## src/rtl/ibfu_dif.sv

```systemverilog
// Radix-2 decimation-in-frequency butterfly, Q1.15 complex, three register stages
// with a single stall signal shared by every stage.
module ibfu_dif #(
   parameter int SCALE   = 0,
   parameter int INVERSE = 0
) (
   input  logic        clk,
   input  logic        rst_n,
   input  logic        in_valid,
   output logic        in_ready,
   input  logic [31:0] in_a,
   input  logic [31:0] in_b,
   input  logic [31:0] twiddle_factor,
   output logic        out_valid,
   input  logic        out_ready,
   output logic [31:0] out_a,
   output logic [31:0] out_b,
   output logic        overflow,
   input  logic        clear_ovf
);

   localparam int               K   = 15 + SCALE;
   localparam logic signed [34:0] RND = 35'sd1 <<< (K - 1);

   function automatic logic signed [16:0] sx17(input logic [15:0] x);
      return {x[15], x};
   endfunction

   function automatic logic signed [34:0] sx35(input logic signed [16:0] x);
      return {{18{x[16]}}, x};
   endfunction

   // bit 16 of the result flags that clipping occurred
   function automatic logic [16:0] sat16(input logic signed [34:0] x);
      if (x > 35'sd32767)
         return {1'b1, 16'h7FFF};
      else if (x < -35'sd32768)
         return {1'b1, 16'h8000};
      else
         return {1'b0, x[15:0]};
   endfunction

   logic adv;
   logic out_valid_q, ovf_q;
   logic [31:0] out_a_q, out_b_q;

   assign adv       = ~out_valid_q | out_ready;
   assign in_ready  = adv;
   assign out_valid = out_valid_q;
   assign out_a     = out_a_q;
   assign out_b     = out_b_q;
   assign overflow  = ovf_q;

   // stage 1: add/sub and twiddle capture
   logic signed [16:0] a_re, a_im, b_re, b_im, w_im_raw, w_im_c;
   assign a_re     = sx17(in_a[15:0]);
   assign a_im     = sx17(in_a[31:16]);
   assign b_re     = sx17(in_b[15:0]);
   assign b_im     = sx17(in_b[31:16]);
   assign w_im_raw = sx17(twiddle_factor[31:16]);
   assign w_im_c   = (INVERSE != 0) ? -w_im_raw : w_im_raw;

   logic               v1_q;
   logic signed [16:0] s_re_q, s_im_q, d_re_q, d_im_q, w_re_q, w_im_q;

   always_ff @(posedge clk or negedge rst_n) begin
      if (!rst_n) begin
         v1_q   <= 1'b0;
         s_re_q <= '0;
         s_im_q <= '0;
         d_re_q <= '0;
         d_im_q <= '0;
         w_re_q <= '0;
         w_im_q <= '0;
      end else if (adv) begin
         v1_q   <= in_valid;
         s_re_q <= a_re + b_re;
         s_im_q <= a_im + b_im;
         d_re_q <= a_re - b_re;
         d_im_q <= a_im - b_im;
         w_re_q <= sx17(twiddle_factor[15:0]);
         w_im_q <= w_im_c;
      end
   end

   // stage 2: full-precision complex multiply
   logic signed [34:0] p_re_d, p_im_d;
   assign p_re_d = sx35(d_re_q) * sx35(w_re_q) - sx35(d_im_q) * sx35(w_im_q);
   assign p_im_d = sx35(d_re_q) * sx35(w_im_q) + sx35(d_im_q) * sx35(w_re_q);

   logic               v2_q;
   logic signed [34:0] p_re_q, p_im_q;
   logic signed [16:0] s2_re_q, s2_im_q;

   always_ff @(posedge clk or negedge rst_n) begin
      if (!rst_n) begin
         v2_q    <= 1'b0;
         p_re_q  <= '0;
         p_im_q  <= '0;
         s2_re_q <= '0;
         s2_im_q <= '0;
      end else if (adv) begin
         v2_q    <= v1_q;
         p_re_q  <= p_re_d;
         p_im_q  <= p_im_d;
         s2_re_q <= s_re_q;
         s2_im_q <= s_im_q;
      end
   end

   // stage 3: round half up, scale, saturate
   logic signed [34:0] r_re, r_im, q_re, q_im;
   logic [16:0]        ya_re, ya_im, yb_re, yb_im;
   logic               sat_hit;

   assign r_re = (p_re_q + RND) >>> K;
   assign r_im = (p_im_q + RND) >>> K;
   assign q_re = (SCALE != 0) ? ((sx35(s2_re_q) + 35'sd1) >>> 1) : sx35(s2_re_q);
   assign q_im = (SCALE != 0) ? ((sx35(s2_im_q) + 35'sd1) >>> 1) : sx35(s2_im_q);

   assign ya_re   = sat16(q_re);
   assign ya_im   = sat16(q_im);
   assign yb_re   = sat16(r_re);
   assign yb_im   = sat16(r_im);
   assign sat_hit = v2_q & (ya_re[16] | ya_im[16] | yb_re[16] | yb_im[16]);

   always_ff @(posedge clk or negedge rst_n) begin
      if (!rst_n) begin
         out_valid_q <= 1'b0;
         out_a_q     <= '0;
         out_b_q     <= '0;
         ovf_q       <= 1'b0;
      end else begin
         if (adv) begin
            out_valid_q <= v2_q;
            if (v2_q) begin
               out_a_q <= {ya_im[15:0], ya_re[15:0]};
               out_b_q <= {yb_im[15:0], yb_re[15:0]};
            end
         end
         // a new saturation beats a simultaneous clear
         if (adv && sat_hit)
            ovf_q <= 1'b1;
         else if (clear_ovf)
            ovf_q <= 1'b0;
      end
   end

endmodule

```

## config.mk

```make
export PLATFORM = ihp-sg13g2
export DESIGN_NAME = ibfu_dif
export DESIGN_NICKNAME = d
export VERILOG_FILES = /design/src/rtl/ibfu_dif.sv
export SDC_FILE = /design/constraint.sdc
export NUM_CORES = 2
export LEC_CHECK = 0
export BUFFER_PORTS_ARGS = -buffer_cell sg13g2_buf_2
export CORE_UTILIZATION = 45
export CTS_CLUSTER_DIAMETER = 30
export DETAILED_ROUTE_END_ITERATION = 8
export SLEW_MARGIN = 5
export SYNTH_ARGS = -nofsm -noshare
export SYNTH_HDL_FRONTEND = slang
export SYNTH_SLANG_ARGS = --single-unit
```

## constraint.sdc

```tcl
create_clock -name clk -period 7.3 [get_ports clk]
set_clock_uncertainty 0.15 [all_clocks]
set_input_delay 1.46 -clock clk [delete_from_list [all_inputs] [get_ports clk]]
set_output_delay 1.46 -clock clk [all_outputs]
set_load 0.1 [all_outputs]
```

# Word level (Yosys, flattened, before mapping)
# Cells that the tools add are included.
# op_classes
add_sub_neg	8
multipliers	4
order_cmp	8
n_mux	10
n_bitwise	6
n_reduce_logical	3
# op_table
cell	n
17-bit two-way mux	8
17-bit by 16-bit multiplier with 33-bit output	4
35-bit by 16-bit adder with 35-bit output, second input constant	2
20-bit by 16-bit > comparator with 1-bit output, second input constant	2
20-bit by 16-bit < comparator with 1-bit output, second input constant	2
16-bit by 16-bit adder with 17-bit output	2
33-bit by 33-bit adder with 34-bit output	1
17-bit by 16-bit > comparator with 1-bit output, second input constant	2
17-bit by 16-bit < comparator with 1-bit output, second input constant	2
16-bit by 16-bit subtractor with 17-bit output	2
33-bit by 33-bit subtractor with 34-bit output	1
1-bit OR	4
1-bit two-way mux	2
2-bit AND reduction	1
2-bit nonzero test	1
1-bit AND	1
1-bit logical AND	1
1-bit NOT	1
# totals
ff_bits	272
in_bits	101
output_inout_bits	67
elab_cells	55

# Logic depth before layout (Yosys ltp)
# logic_depth
ltp_word	9
mapped_depth	51
mapped_depth_nobuf	35

# Worst setup path before layout
# No wires, ideal clock.
# synth_path
path_kind	input to register
startpoint	input port in_a[16]
endpoint	register s_im_q[16]
setup_ps	119
arrival_ps	4945
path_slack_ps	2086
path_stages	44
path_buffers	9
cell_sequence	buf_1 -> a21oi_1 -> o21ai_1 -> buf_1 -> a21oi_1 -> nor2_1 -> a21o_1 -> o21ai_1 -> buf_1 -> inv_1 -> a21oi_1 -> a21oi_1 -> a21o_1 -> o21ai_1 -> buf_1 -> inv_1 -> a21oi_1 -> a21oi_1 -> [8 not listed] -> buf_1 -> inv_1 -> a21oi_1 -> a21oi_1 -> a21o_1 -> o21ai_1 -> buf_1 -> nand2_1 -> a21o_1 -> buf_1 -> a21o_1 -> o21ai_1 -> buf_1 -> nand2_1 -> a21oi_1 -> a21oi_1 -> nor3_1 -> a21o_1
# synth_between
elab_chain_len	1
# synth_lines
item	line	rtl
start, declared	11	input logic [31:0] in_a,
16-bit by 16-bit adder with 17-bit output	78	s_im_q <= a_im + b_im;
end signal, assigned	78	
end, declared	64	logic signed [16:0] s_re_q, s_im_q, d_re_q, d_im_q, w_re_q, w_im_q;
# Every way passes these cells.
# A chain may end at the register's enable or synchronous reset.

# Final worst setup path
# layout_path
startpoint	register d_im_q[11]
endpoint	register p_re_q[32]
# layout_between
elab_chain_len	2
# layout_lines
item	line	rtl
start, declared	64	
start signal, assigned	80	d_im_q <= a_im - b_im;
17-bit by 16-bit multiplier with 33-bit output	88	assign p_re_d = sx35(d_re_q) * sx35(w_re_q) - sx35(d_im_q) * sx35(w_im_q);
33-bit by 33-bit subtractor with 34-bit output	88	
end signal, assigned	104	p_re_q <= p_re_d;
end, declared	92	logic signed [34:0] p_re_q, p_im_q;
# Every way passes these cells.

==> impl_metrics.json <==
{
  "track_usage_pct": 13.0,
  "h-tree-depth": 4,
  "drt-vias-per-instance": 6.69,
  "cp_num_buf_inv": 2,
  "fmax_ghz": 0.150,
  "r2r_cells": 36,
  "drc": 0,
  "synth_compound_area_share_pct": 20.0,
  "synth_top_cell_area_share_pct": 22.0,
  "synth-simple-area-share_pct": 28.4,
  "r2r_slack_ps": 630,
  "synth_top_area_cell": "xnor2_1",
  "synth_area_um2": 131000,
  "nFillCells": 18800,
  "cts_tree": "done",
  "antenna_left": 0,
  "period_needed_ps": 6670,
  "ios": 168,
  "synth.distinct_cells": 38,
  "routabilityCongestion": 0.543,
  "endpoint_kind": "flip-flop",
  "fin_nets": 11700,
  "start_kind": "flip-flop",
  "dieWidth_um": 575,
  "first_pass_iters": 5,
  "grt_max_degree": 17,
  "rsz0062_at_grt": "false",
  "drive_gt1_share_pct": 3.29,
  "status": "complete, but fails checks",
  "min_path_cells": 2,
  "slew_violations": 0,
  "reg2reg_to": "p_re_q[32]",
  "multi_input_area_um2": 103000,
  "period_share_pct": 91.4,
  "synthTopCellsByArea": "xnor2_1 22%, nand2_1 11%, o21ai_1 9.0%",
  "critical-path-top-delay-family": "simple AND/OR/NAND/NOR gates",
  "clk_path_buf_depth": 3,
  "taps": 0,
  "vias": 77700,
  "syn_nets": 11900,
  "ys_ff_latch": 240,
  "cts_buffers": 79,
  "synth_ff_type": "dfrbpq_1",
  "crit_fanout": 8,
  "syn_inst": 11800,
  "final_common_cell": "xnor2_1",
  "arrival_ps": 6710,
  "path_class": "flip-flop to flip-flop",
  "violations": "max-fanout violations",
  "wl_per_cell_um": 29.9,
  "routed_wirelength_mm": 347,
  "area_growth_pct": -2.28,
  "die_area_um2": 331000,
  "initial_utilization_pct": 45.3,
  "drt_iter0_drc": 6912,
  "cts_num_sinks": 240,
  "synth_xor_area_share_pct": 28.9,
  "regArea_um2": 11800,
  "required_ps": 7340,
  "post-dp-hpwl_mm": 294,
  "hp-start": "out_b[31]",
  "hold_viol": 0,
  "ys_seq_area_share_pct": 8.96,
  "clkLatencyLatePin_ps": 370,
  "setup_viol": 0,
  "grt_overflow_total": 0,
  "relSlewSlack_pct": 67.6,
  "antenna_found_initial": 4,
  "slowest_stage": "dfrbpq_1",
  "die_y_um": 575,
  "core_area_um2": 290000,
  "cap_violations": 0,
  "grt_pass1_vias": 70300,
  "avgSynthCellArea_um2": 11.1,
  "n_antenna_cell": 0,
  "root_buffer": "buf_16",
  "grt_first_pass_wirelength_mm": 509,
  "crit_path_max_incr_delay_ps": 350,
  "rr_startpoint": "d_im_q[11]",
  "finalSetupTns_ps": 0,
  "final_cell_mix": "1991 x xnor2_1, 1958 x nand2_1, 1298 x o21ai_1",
  "cts.clk_slew.worst_paths_ps": 20,
  "hold_path.class": "flip-flop to flip-flop",
  "drv_fanout": 1,
  "portBuffers": 167,
  "synth_comb_area_leader": "XOR/XNOR gates",
  "fp-row-count": 142,
  "ys_warn_count": 1,
  "tightest_slew_ps": 813,
  "min_to": "out_b[31]",
  "synthMuxAreaShare_pct": 1.26
}
==> worst max-delay path by stage <==
stage	startpoint	endpoint	slack (ps)	depth (start not counted)
after detailed placement	s_re_q[0]	p_im_q[33]	640	35
after floorplan	in_a[16]	s_im_q[16]	2090	44
after global placement	s_re_q[0]	p_im_q[33]	710	35
after global routing	w_im_q[1]	p_re_q[32]	20	39
final	d_im_q[11]	p_re_q[32]	630	36
after CTS	s_re_q[0]	p_im_q[33]	660	35
==> registers in the layout, summed over array words and instances, names as in the netlist <==
register / cells
v2_q: 1
out_b: 32
v1_q: 1
overflow: 1
out_valid: 1
d_im_q: 16
s2_re_q: 17
p_re_q: 20
d_re_q: 16
s_re_q: 17
w_re_q: 16
s2_im_q: 17
s_im_q: 17
p_im_q: 20
w_im_q: 16
out_a: 32
==> through the flow <==
stage	setup WS (ps)	std cells	cell area [um^2]	util [%]	hold slack (ps)
after floorplan	2090	11800	131000	-	118
after global placement	713	11500	124000	42.8	122
after detailed placement	639	11500	124000	42.8	126
after CTS	662	11600	128000	44.2	99.8
after global routing	23.8	11600	128000	44.3	145
final	631	11600	128000	44.3	130
==> area by class of cell <==
class | count | area share, %
clock buffers | 89 | 3.01
clock inverters | 29 | 0.157
inverters | 288 | 1.23
multi-input cells | 9963 | 80.4
flip-flops and latches | 240 | 9.17
repair buffers | 1006 | 6.06
==> cell usage after synthesis (173+ instances only) <==
master	count
a22oi_1	231
dfrbpq_1	240
nand2_1	1959
a21o_1	263
nor2_1	910
xor2_1	618
a21oi_1	793
xnor2_1	1991
buf_8	173
or2_1	290
and2_1	325
buf_1	866
o21ai_1	1298
nand3_1	174
nor2b_1	220
nand2b_1	255
inv_1	285
==> worst register-to-register path: cells and delay by family (launching register included) <==
family	cells	stage delay, ps
xor gates and xnor gates	7	1260
and+or+nand+nor	14	2420
DFF	1	350
AOI/OAI and AO/OA	13	1650
buffers and inverters	2	640
==> metal layers <==
layer | GRT usage, % | vias to the layer above | wire [um]
Metal3 | 20.1 | 4118 | 146000
Metal4 | 1.85 | 175 | 38100
Metal5 | 0.0819 | - | 1850
Metal2 | 30.9 | 35600 | 161000
Metal1 | - | 37800 | -
==> cells by family after synthesis <==
group                     Yosys count
muxes                              91
AOI/OAI and AO/OA                2687
xor gates and xnor gates         2609
DFF                               240
buffers and inverters            1627
and+or+nand+nor                  4576
==> repair_timing <==
item                       4_1_cts  5_1_grt
resized for setup                0        3
setup endpoints to repair        0        4
setup buffers                    0        7
hold buffers                     0        0
Power is not shown: default switching activity piles up to over one toggle a cycle in this logic, so the estimate is an artifact.
